==> config.mk <==
export PLATFORM = asap7
export DESIGN_NAME = mem_port_arbiter
export DESIGN_NICKNAME = d
export VERILOG_FILES = /design/src/rtl/mem_port_arbiter.sv
export SDC_FILE = /design/constraint.sdc
export NUM_CORES = 1
export LEC_CHECK = 0
export CORE_MARGIN = 1
export CORE_UTILIZATION = 40
export CORNER = BC
export DETAILED_ROUTE_END_ITERATION = 16
export DONT_BUFFER_PORTS = 1
export PLACE_DENSITY = 0.66
export SYNTH_ARGS = -nofsm -noshare
export SYNTH_HDL_FRONTEND = slang
export SYNTH_SLANG_ARGS = --single-unit
==> constraint.sdc <==
# times in ps, capacitances in fF
create_clock -name i_clk -period 170 [get_ports i_clk]
set_input_delay 17 -clock i_clk [delete_from_list [all_inputs] [get_ports i_clk]]
set_output_delay 17 -clock i_clk [all_outputs]
set_load 0.5 [all_outputs]
==> src/rtl/mem_port_arbiter.sv <==
// Single-port memory arbiter between fetch (IF) and load/store (MEM).
// Load/store wins by default; a starvation counter forces a fetch grant.
module mem_port_arbiter #(
   parameter int AW         = 32,
   parameter int DW         = 32,
   parameter int MEM_LAT    = 2,
   parameter int MAX_STARVE = 4
) (
   input  logic            i_clk,
   input  logic            i_rst,
   input  logic            i_if_req,
   input  logic [AW-1:0]   i_if_addr,
   output logic            o_if_gnt,
   output logic            o_if_rvalid,
   output logic [DW-1:0]   o_if_rdata,
   input  logic            i_ls_req,
   input  logic            i_ls_we,
   input  logic [DW/8-1:0] i_ls_be,
   input  logic [AW-1:0]   i_ls_addr,
   input  logic [DW-1:0]   i_ls_wdata,
   output logic            o_ls_gnt,
   output logic            o_ls_rvalid,
   output logic [DW-1:0]   o_ls_rdata,
   output logic            o_mem_req,
   output logic            o_mem_we,
   output logic [DW/8-1:0] o_mem_be,
   output logic [AW-1:0]   o_mem_addr,
   output logic [DW-1:0]   o_mem_wdata,
   input  logic [DW-1:0]   i_mem_rdata,
   output logic            o_stall_if,
   output logic            o_stall_ls
);

   localparam int BW  = DW / 8;
   localparam int SCW = $clog2(MAX_STARVE + 1);
   localparam logic [3:0]     LAT  = 4'(MEM_LAT);
   localparam logic [SCW-1:0] SMAX = SCW'(MAX_STARVE);

   typedef enum logic {IDLE, WAIT} state_t;
   typedef enum logic {OWN_IF, OWN_LS} owner_t;

   state_t         state_q, state_d;
   owner_t         owner_q, owner_d;
   logic           wr_q, wr_d;
   logic [3:0]     lat_q, lat_d;
   logic [SCW-1:0] starve_q, starve_d;
   logic           live_q;

   logic en, done, window, if_prio, ls_win, if_win;

   // live_q masks the cycle right after reset so all outputs stay low
   always_ff @(posedge i_clk) begin
      if (!i_rst) begin
         state_q  <= IDLE;
         owner_q  <= OWN_IF;
         wr_q     <= 1'b0;
         lat_q    <= 4'd0;
         starve_q <= '0;
         live_q   <= 1'b0;
      end else begin
         state_q  <= state_d;
         owner_q  <= owner_d;
         wr_q     <= wr_d;
         lat_q    <= lat_d;
         starve_q <= starve_d;
         live_q   <= 1'b1;
      end
   end

   always_comb begin
      en      = i_rst & live_q;
      done    = en & (state_q == WAIT) & (lat_q == LAT);
      window  = en & ((state_q == IDLE) | done);
      if_prio = i_if_req & (starve_q == SMAX);
      ls_win  = window & i_ls_req & ~if_prio;
      if_win  = window & i_if_req & ~ls_win;
   end

   always_comb begin
      state_d  = state_q;
      owner_d  = owner_q;
      wr_d     = wr_q;
      lat_d    = lat_q;
      starve_d = starve_q;
      if (ls_win | if_win) begin
         state_d = WAIT;
         owner_d = ls_win ? OWN_LS : OWN_IF;
         wr_d    = ls_win & i_ls_we;
         lat_d   = 4'd1;
      end else if (state_q == WAIT) begin
         if (lat_q == LAT) begin
            state_d = IDLE;
            lat_d   = 4'd0;
         end else begin
            lat_d = lat_q + 4'd1;
         end
      end
      if (!i_if_req || if_win)
         starve_d = '0;
      else if (starve_q != SMAX)
         starve_d = starve_q + SCW'(1);
   end

   always_comb begin
      o_if_gnt    = if_win;
      o_ls_gnt    = ls_win;
      o_mem_req   = ls_win | if_win;
      o_mem_we    = 1'b0;
      o_mem_be    = '0;
      o_mem_addr  = '0;
      o_mem_wdata = '0;
      unique case (1'b1)
         ls_win: begin
            o_mem_we    = i_ls_we;
            o_mem_be    = i_ls_we ? i_ls_be : {BW{1'b1}};
            o_mem_addr  = i_ls_addr;
            o_mem_wdata = i_ls_we ? i_ls_wdata : '0;
         end
         if_win: begin
            o_mem_be   = {BW{1'b1}};
            o_mem_addr = i_if_addr;
         end
         default: ;
      endcase
   end

   always_comb begin
      o_if_rvalid = done & (owner_q == OWN_IF);
      o_ls_rvalid = done & (owner_q == OWN_LS);
      o_if_rdata  = o_if_rvalid ? i_mem_rdata : '0;
      o_ls_rdata  = (o_ls_rvalid & ~wr_q) ? i_mem_rdata : '0;
      o_stall_if  = en & ((i_if_req & ~if_win) |
                    ((state_q == WAIT) & (owner_q == OWN_IF) & ~o_if_rvalid));
      o_stall_ls  = en & ((i_ls_req & ~ls_win) |
                    ((state_q == WAIT) & (owner_q == OWN_LS) & ~o_ls_rvalid));
   end

endmodule

==> results.tsv, run 1 <==
metric	value	unit
worstSetupEndpointType	primary output	
insertion_delay	30	ps
cts_root_buf	BUFx2	
grtUsagem4	8.00	%
crit_top_cell	AND2x2	
grt_max_degree	40	
rows	30	
hold_path.class	input pin to flop	
r2r_cells	6	
power.leakage	0.0288	uW
seq_area_frac_synth	11.5	%
finalCriticalPeriod	206	ps
initial_core_util	41.5	%
die_area	107	um^2
status	finished with violations	
final_nets	434	
maxCapViolCount	0	
place_congestion	0.543	
peakVddDrop	3560	uV
hold_viol	0	
wire_per_inst	3.06	um
ys_ff_latch	11	
synthTopCellsByArea	AND2x2 29%, AO32x1 14%, AND3x1 12%	
tightest_slew	40.8	ps
fmax	4860	MHz
tritoncts	built	
die_w	10.4	um
crit_type	flop to primary output	
clock-sinks	11	
globalRoutem2Util	19.3	%
syn-num-nets	405	
final_cell_mix	73 x AND2x2, 35 x AND3x1, 33 x AO32x1	
required	153	ps
drv_slew	0	
synth_top_area_share	29.5	%
hold-path-cell-count	2	
h-tree-depth	1	
synth_area	27.9	um^2
start_kind	flop	
dr.pass1.iters	4	
violations	negative setup slack	
path_clk_slew	17	ps
die_h	10.4	um
grt_overflow	0	
relSlewSlack	87.3	%
power.density	9130	nW/um^2
routed_wl	1090	um
cts_made_buffers	3	
hold_ws	3.54	ps
final_common_cell	AND2x2	
yosysTopAreaCell	AND2x2	
rsz0062_at_grt	true	
antenna_cells	0	
worst_clock_skew	2.30	ps
ant_nets	0	
critical-path-slowest-cell	DFFHQNx1	
path_max_fanout	5	
fin_area	35.5	um^2
grt_pass1_wl	1480	um
drive_gt1_share	63.9	%
setup_viol	141	
use_m3	19.4	%
yosys.cell_types.count	30	
io_buffers	0	
cp.arrival	189	ps
vias_per_cell	8.24	
avgSynthCellArea	0.104	um^2
grt_pass1_vias	2678	
fin_ws	-35.9	ps
drt_iter0_drc	50	
drc	0	
ys_warn_count	1	
grt_usage	10.8	%
finalCritPeriodShare	121	%
hpwlAfterDp	847	um
area_growth	27.2	%
cts_max_path_buffers	2	
syn_inst	268	
coreArea	67.4	um^2
num_vias	2933	
placed_area	29.9	um^2
io_pins	277	
gr-max-usage-layer	M3	
crit_chain	AND2x2 -> AND3x4 -> AND4x2 -> BUFx2 -> AND2x2	
cpPeakStageDelay	44	ps
## Yosys cell counts
library cell  instances
BUFx3                 5
AND2x4                9
OR4x2                 1
BUFx2                20
XNOR2x2               1
AND3x1               38
AO33x2                1
OR4x1                 1
AO22x1                1
OA211x2               3
AO31x2                2
BUFx6f                2
AO32x1               33
OR2x2                 2
INVx4                 1
AND5x1                1
OR3x1                 2
INVx2                 1
OA21x2                8
NAND2x1               4
XOR2x2                2
AND2x2               94
AND4x1                5
NAND3x1               1
DFFHQNx1             11
BUFx12f               1
NOR2x1                1
INVx1                12
AO21x1                3
OA31x2                2
## power breakdown
part / switching [uW] / internal (uW)
clock network: 33.8 / 31.2
logic: 71.6 / 78.9
registers: 4.02 / 104
total: 109 / 214
## critical path, delay by kind of cell (launching register included)
family | cells | cell delay (ps)
simple gates | 4 | 92
flops | 1 | 44
buf+inv | 1 | 21
## registers in the layout, summed over array words and instances, names as in the netlist
signal and flops:
live_q 1, starve_q 3, wr_q 1, lat_q 4, owner_q 1, state_q 1
## layout make-up
cell class | count | area, um^2
clock buffers | 4 | 0.292
repair buffers | 45 | 4.90
inverters | 14 | 0.700
flip-flops and latches | 11 | 3.21
well taps | 60 | 1.75
multi-input cells | 219 | 24.3
repair inverters | 3 | 0.350
fillers | 344 | 31.9
## layer usage
layer / share of wire [%] / wire (um)
M4: 17 / 187
M7: 0 / 0
M5: 13 / 138
M6: 0 / 0
M3: 42 / 454
M2: 28 / 307
## cell families after synthesis
| logic type | Yosys count | share of synthesized area (%) |
|---|---|---|
| flops | 11 | 11.5 |
| simple gates | 159 | 52.5 |
| buf+inv | 42 | 11.2 |
| xor+xnor | 3 | 1.72 |
| compound gates | 53 | 23.1 |
## metrics by stage
stage          setup slack [ps]  TNS [ps]  instances  util (%)  power [uW]
6_report                  -35.9     -4306        356      52.7         324
5_1_grt                   -41.4     -5084        356      52.7         334
4_1_cts                   -36.1     -4393        346      48.7         319
3_3_place_gp              -5.21      -203        327      44.5         233
2_1_floorplan             -13.3      -626        268         -         220
3_5_place_dp              -4.79      -204        327      44.5         234
## repair_timing
item / in CTS / in global routing
setup endpoints to repair: 139 / 145
gates cloned: 7 / 5
gates resized for setup: 21 / 36
endpoints found under the hold margin: 11 / 0
pin swaps: 8 / 34
hold buffers: 5 / 0
setup buffers: 3 / 6
## worst paths after layout
path                         startpoint                 to  slack [ps]
hold / removal                  i_ls_we  wr_q$_SDFFE_PN0P_           4
setup reg to reg  lat_q[2]$_SDFFE_PP0P_  wr_q$_SDFFE_PN0P_          -2
hold reg to reg       wr_q$_SDFFE_PN0P_  wr_q$_SDFFE_PN0P_          52
setup / recovery  lat_q[0]$_SDFFE_PN0P_      o_if_rdata[0]         -36
No activity file was read; power rests on OpenSTA's default activity.
==> run 2, diff against run 1 <==
Settings changed: TNS_END_PERCENT from default to 50.
==> run 2 against run 1 <==
  * The flow still finishes with violations (negative setup slack)
  * Final area grew 5.1%
  * Largest power group unchanged
  * Non-clock buffer count is 3 higher
  * Final cell count is 0.28% lower
  * Hold slack improved by 0.18 ps
  * Clock power about the same
==> results.tsv, run 2 (synthesis gave the netlist of run 1 again) <==
metric	value	unit
grt_pass1_wl	1540	um
drv_slew	0	
violations	negative setup slack	
drc	0	
power	323	uW
cpPeakStageDelay	47	ps
place_congestion	0.548	
grt_overflow	0	
tightest_slew	55.0	ps
routed_wl	1130	um
cts_max_path_buffers	2	
start_kind	flop	
critical-path-slowest-cell	DFFHQNx1	
fin_ws	-41.7	ps
reg_top3	lat_q x4, starve_q x3	
drt_iter0_drc	73	
r2r_cells	7	
cts_made_buffers	3	
final_common_cell	AND2x4	
rr_endpoint	lat_q[3]$_SDFFE_PP0P_	
die_area	107	um^2
grt_pass1_vias	2765	
power.leakage	0.0314	uW
reg2reg_slack	-9	ps
tritoncts	built	
drive_gt1_share	63.4	%
initial_core_util	41.5	%
finalCriticalPeriod	212	ps
io_pins	277	
ant_nets	0	
place_ws	-12.8	ps
finalCritPeriodShare	125	%
hold_path.class	input pin to flop	
io_buffers	0	
wl_m4	204	um
die_h	10.4	um
fin_setup_tns	-5184	ps
maxCapViolCount	0	
fillers	315	
hpwlAfterDp	867	um
vias_per_cell	8.48	
crit_type	flop to primary output	
wire_per_inst	3.19	um
die_w	10.4	um
crit_chain	AND2x2 -> AND3x4 -> AND4x2 -> BUFx6f -> AND2x4	
cts_root_buf	BUFx2	
peakVddDrop	2540	uV
rsz0062_at_grt	true	
multi_input_area	25.7	um^2
seqCellArea	3.21	um^2
cp_num_buf_inv	1	
power.density	8660	nW/um^2
hold_viol	0	
required	153	ps
wl_m2	298	um
final_cell_mix	71 x AND2x4, 35 x AND3x1, 33 x AO32x1	
path_max_fanout	8	
status	finished with violations	
cp_top_family	simple AND/OR/NAND/NOR gates	
clock-sinks	11	
critPathLaunch	lat_q[0]$_SDFFE_PN0P_	
setup_viol	140	
rr_startpoint	lat_q[0]$_SDFFE_PN0P_	
cp.arrival	195	ps
route.m3.wl	462	um
largest_reg_flops	4	
antenna_cells	0	
grt_usage	11.3	%
coreArea	67.4	um^2
worstSetupEndpointType	primary output	
dr.pass1.iters	5	
fmax	4720	MHz
area_growth	33.6	%
insertion_delay	30	ps
regMostFlops	lat_q	
crit_end	o_if_rdata[27]	
cp.depth	5	
h-tree-depth	1	
grt_max_degree	40	
rows	30	
num_vias	3009	
worst_clock_skew	1.63	ps
path_clk_slew	16	ps
final_nets	433	
relSlewSlack	82.8	%
==> run 2: changes by cell type in the layout (fill, tap and decap cells not counted) <==
cell     delta
INVx6       -2
BUFx12f     +1
INVx5       +2
AND3x4      -4
BUFx6f      +2
AND2x2     -41
NAND3x2     -1
BUFx3       +3
AND2x4     +41
BUFx4f      -2
BUFx10      -1
NAND3x1     +1
==> run 2: routing by layer <==
metal | up-vias | track usage (%)
M1 | 1003 | -
M7 | - | 0
M6 | 0 | 0
M3 | 421 | 20.0
M4 | 196 | 7.18
M2 | 1387 | 20.1
M5 | 2 | 9.13
==> run 2: report_power, final <==
part           internal [uW]  switching, uW  total, uW
Sequential               104           4.50        109
Combinational           79.8           69.0        149
Clock                   31.2           34.1       65.3
Total                    215            108        323
==> run 2: layout make-up <==
| cell class | instances | share of cell area (%) |
|---|---|---|
| Sequential cell | 11 | 8.60 |
| Tap cell | 60 | 4.69 |
| Multi-Input combinational cell | 215 | 69.0 |
| Inverter | 14 | 1.88 |
| Clock buffer | 4 | 0.782 |
| Timing Repair Buffer | 48 | 14.2 |
| Timing Repair inverter | 3 | 0.860 |
==> run 2: through the flow <==
stage	utilization (%)	instances	instance area, um^2	hold WS (ps)
finish	55.4	355	37.3	3.72
global route	55.4	355	37.3	2.45
CTS	51.3	350	34.6	3.69
detailed placement	44.2	327	29.8	8.23
global placement	44.2	327	29.8	8.19
floorplan	-	268	28.0	7.80
==> run 2: worst min-delay path by stage <==
stage               startpoint                 to  slack (ps)  cells after the start
floorplan                i_rst     live_q$_DFF_P_           8                      0
global placement         i_rst     live_q$_DFF_P_           8                      0
detailed placement       i_rst     live_q$_DFF_P_           8                      0
CTS                    i_ls_we  wr_q$_SDFFE_PN0P_           4                      2
global route           i_ls_we  wr_q$_SDFFE_PN0P_           2                      2
finish                 i_ls_we  wr_q$_SDFFE_PN0P_           4                      2
==> run 2: timing repair <==
item / CTS / global route
setup buffers: 5 / 4
resized for setup: 55 / 44
endpoints found under the hold margin: 11 / 0
cloned: 8 / 1
hold buffers: 6 / 0
pin swaps: 32 / 47
setup endpoints to repair: 139 / 140
==> run 3, diff against run 2 <==
Settings changed: CORE_ASPECT_RATIO from default to 1.25.
==> run 3 against run 2 <==
  * The run still ends with negative setup slack unresolved
  * Flip-flop and latch count did not move
  * Final cell count grew 1.1%
  * Sequential share of layout area is essentially flat
  * Final area down 0.12%
  * Utilization fell by 0.52 points
  * Non-clock buffer count down 5
  * Critical path type unchanged
  * Hold slack lost 0.38 ps
  * Clock power fell by 0.8%
  * Global-route usage grew 0.94 points
==> results.tsv, run 3 (synthesis gave the netlist of run 1 again) <==
metric	value	unit
rows	34	
hold_viol	0	
relSlewSlack	83.7	%
tritoncts	built	
io_pins	277	
finalCriticalPeriod	205	ps
crit_type	flop to primary output	
worst_hold_startpoint	i_ls_we	
power	321	uW
setup_viol	139	
cp.arrival	188	ps
die_h	11.3	um
io_buffers	0	
rr_startpoint	state_q$_SDFF_PN0_	
coreArea	67.9	um^2
die_w	9.47	um
path_max_fanout	18	
final_nets	429	
num_vias	3008	
fin_ws	-35.3	ps
grt_pass1_wl	1620	um
grt_pass1_vias	2758	
cts_made_buffers	3	
grt_overflow	0	
tightest_slew	52.1	ps
critical-path-slowest-cell	DFFHQNx1	
final_cell_mix	72 x AND2x4, 35 x AND3x1, 33 x AO32x1	
reg2reg_slack	4	ps
drive_gt1_share	63.2	%
ant_nets	0	
fillers	332	
h-tree-depth	1	
clock-sinks	11	
critPathLaunch	lat_q[0]$_SDFFE_PN0P_	
rr_endpoint	lat_q[3]$_SDFFE_PP0P_	
crit_top_cell	AND2x2	
finalCritPeriodShare	121	%
crit_chain	AND2x2 -> AND3x4 -> AND4x2 -> BUFx12f -> AND2x2	
rsz0062_at_grt	true	
cts_max_path_buffers	2	
antenna_cells	0	
required	153	ps
fmax	4870	MHz
dr.pass1.iters	3	
drt_iter0_drc	50	
initial_core_util	41.1	%
grt_usage	12.3	%
largest_reg_flops	4	
peakVddDrop	2150	uV
r2r_cells	6	
hold-path-cell-count	2	
violations	negative setup slack	
reg_top3	lat_q x4, starve_q x3	
grt_max_degree	40	
insertion_delay	30	ps
hold_end	wr_q$_SDFFE_PN0P_	
power.leakage	0.0310	uW
final_common_cell	AND2x4	
hpwlAfterDp	890	um
vias_per_cell	8.38	
drv_slew	0	
routed_wl	1200	um
cpPeakStageDelay	44	ps
die_area	107	um^2
power.density	8620	nW/um^2
place_congestion	0.587	
regMostFlops	lat_q	
maxCapViolCount	0	
path_clk_slew	16	ps
wire_per_inst	3.33	um
area_growth	33.4	%
hold_path.class	input pin to flop	
cts_root_buf	BUFx2	
worstSetupEndpointType	primary output	
drc	0	
start_kind	flop	
status	finished with violations	
worst_clock_skew	2.01	ps
utilization	54.9	%
[run 3: changes by cell type in the layout (fill, tap and decap cells not counted), sizes merged]
cell	before	now
INV	17	18
BUF	52	47
[run 3: how the worst max path moves through the flow]
| stage | end | slack, ps | cells after the start |
|---|---|---|---|
| 4_1_cts | o_if_rdata[18] | -34 | 5 |
| 5_1_grt | o_if_rdata[5] | -41 | 5 |
| 3_3_place_gp | o_ls_rdata[24] | -6 | 5 |
| 2_1_floorplan | o_mem_wdata[10] | -13 | 6 |
| 6_report | o_if_rdata[11] | -35 | 5 |
| 3_5_place_dp | o_ls_rdata[26] | -8 | 5 |
[run 3: worst max-delay path, delay by kind of cell, from the launching register on]
kind          cells  cell delay (ps)
simple gates      4               93
flops             1               44
buf+inv           1               17
[run 3: area by class of cell]
class                   instances  area (um^2)  area share, %
multi-input cells             215         25.9           69.4
repair inverters                4        0.452           1.21
flip-flops and latches         11         3.21           8.61
well taps                      68         1.98           5.32
clock buffers                   4        0.292          0.783
repair buffers                 43         4.75           12.8
inverters                      14        0.700           1.88
[run 3: report_power, final]
group | switching, uW | internal [uW]
clock network | 33.6 | 31.2
logic | 69.7 | 77.8
registers | 4.28 | 104
total | 108 | 213
[run 3: what timing repair did]
item,4_1_cts,5_1_grt
resized for setup,87,18
hold buffers,6,0
endpoints found under the setup margin,139,140
setup buffers,4,1
endpoints found under the hold margin,11,0
pin swaps,69,15
gates cloned,10,0
[run 3: per-stage QoR]
stage	area [um^2]	std cells	hold slack, ps	TNS [ps]	setup WS, ps
after floorplan	28.0	268	7.80	-808	-13.3
after global placement	30.0	334	8.19	-284	-6.29
after detailed placement	30.0	334	8.23	-384	-7.95
after CTS	36.2	358	3.38	-4014	-33.9
after global routing	37.3	359	2.59	-4787	-41.0
final	37.3	359	3.34	-4083	-35.3
[run 3: layer usage]
layer,wire length [um],part of all wire (%),global-route usage (%),vias up
M7,0,0,0,-
M6,0,0,0,0
M2,329,28,23.2,1435
M3,475,40,21.5,418
M1,-,-,-,995
M5,143,12,7.54,0
M4,245,21,8.78,160
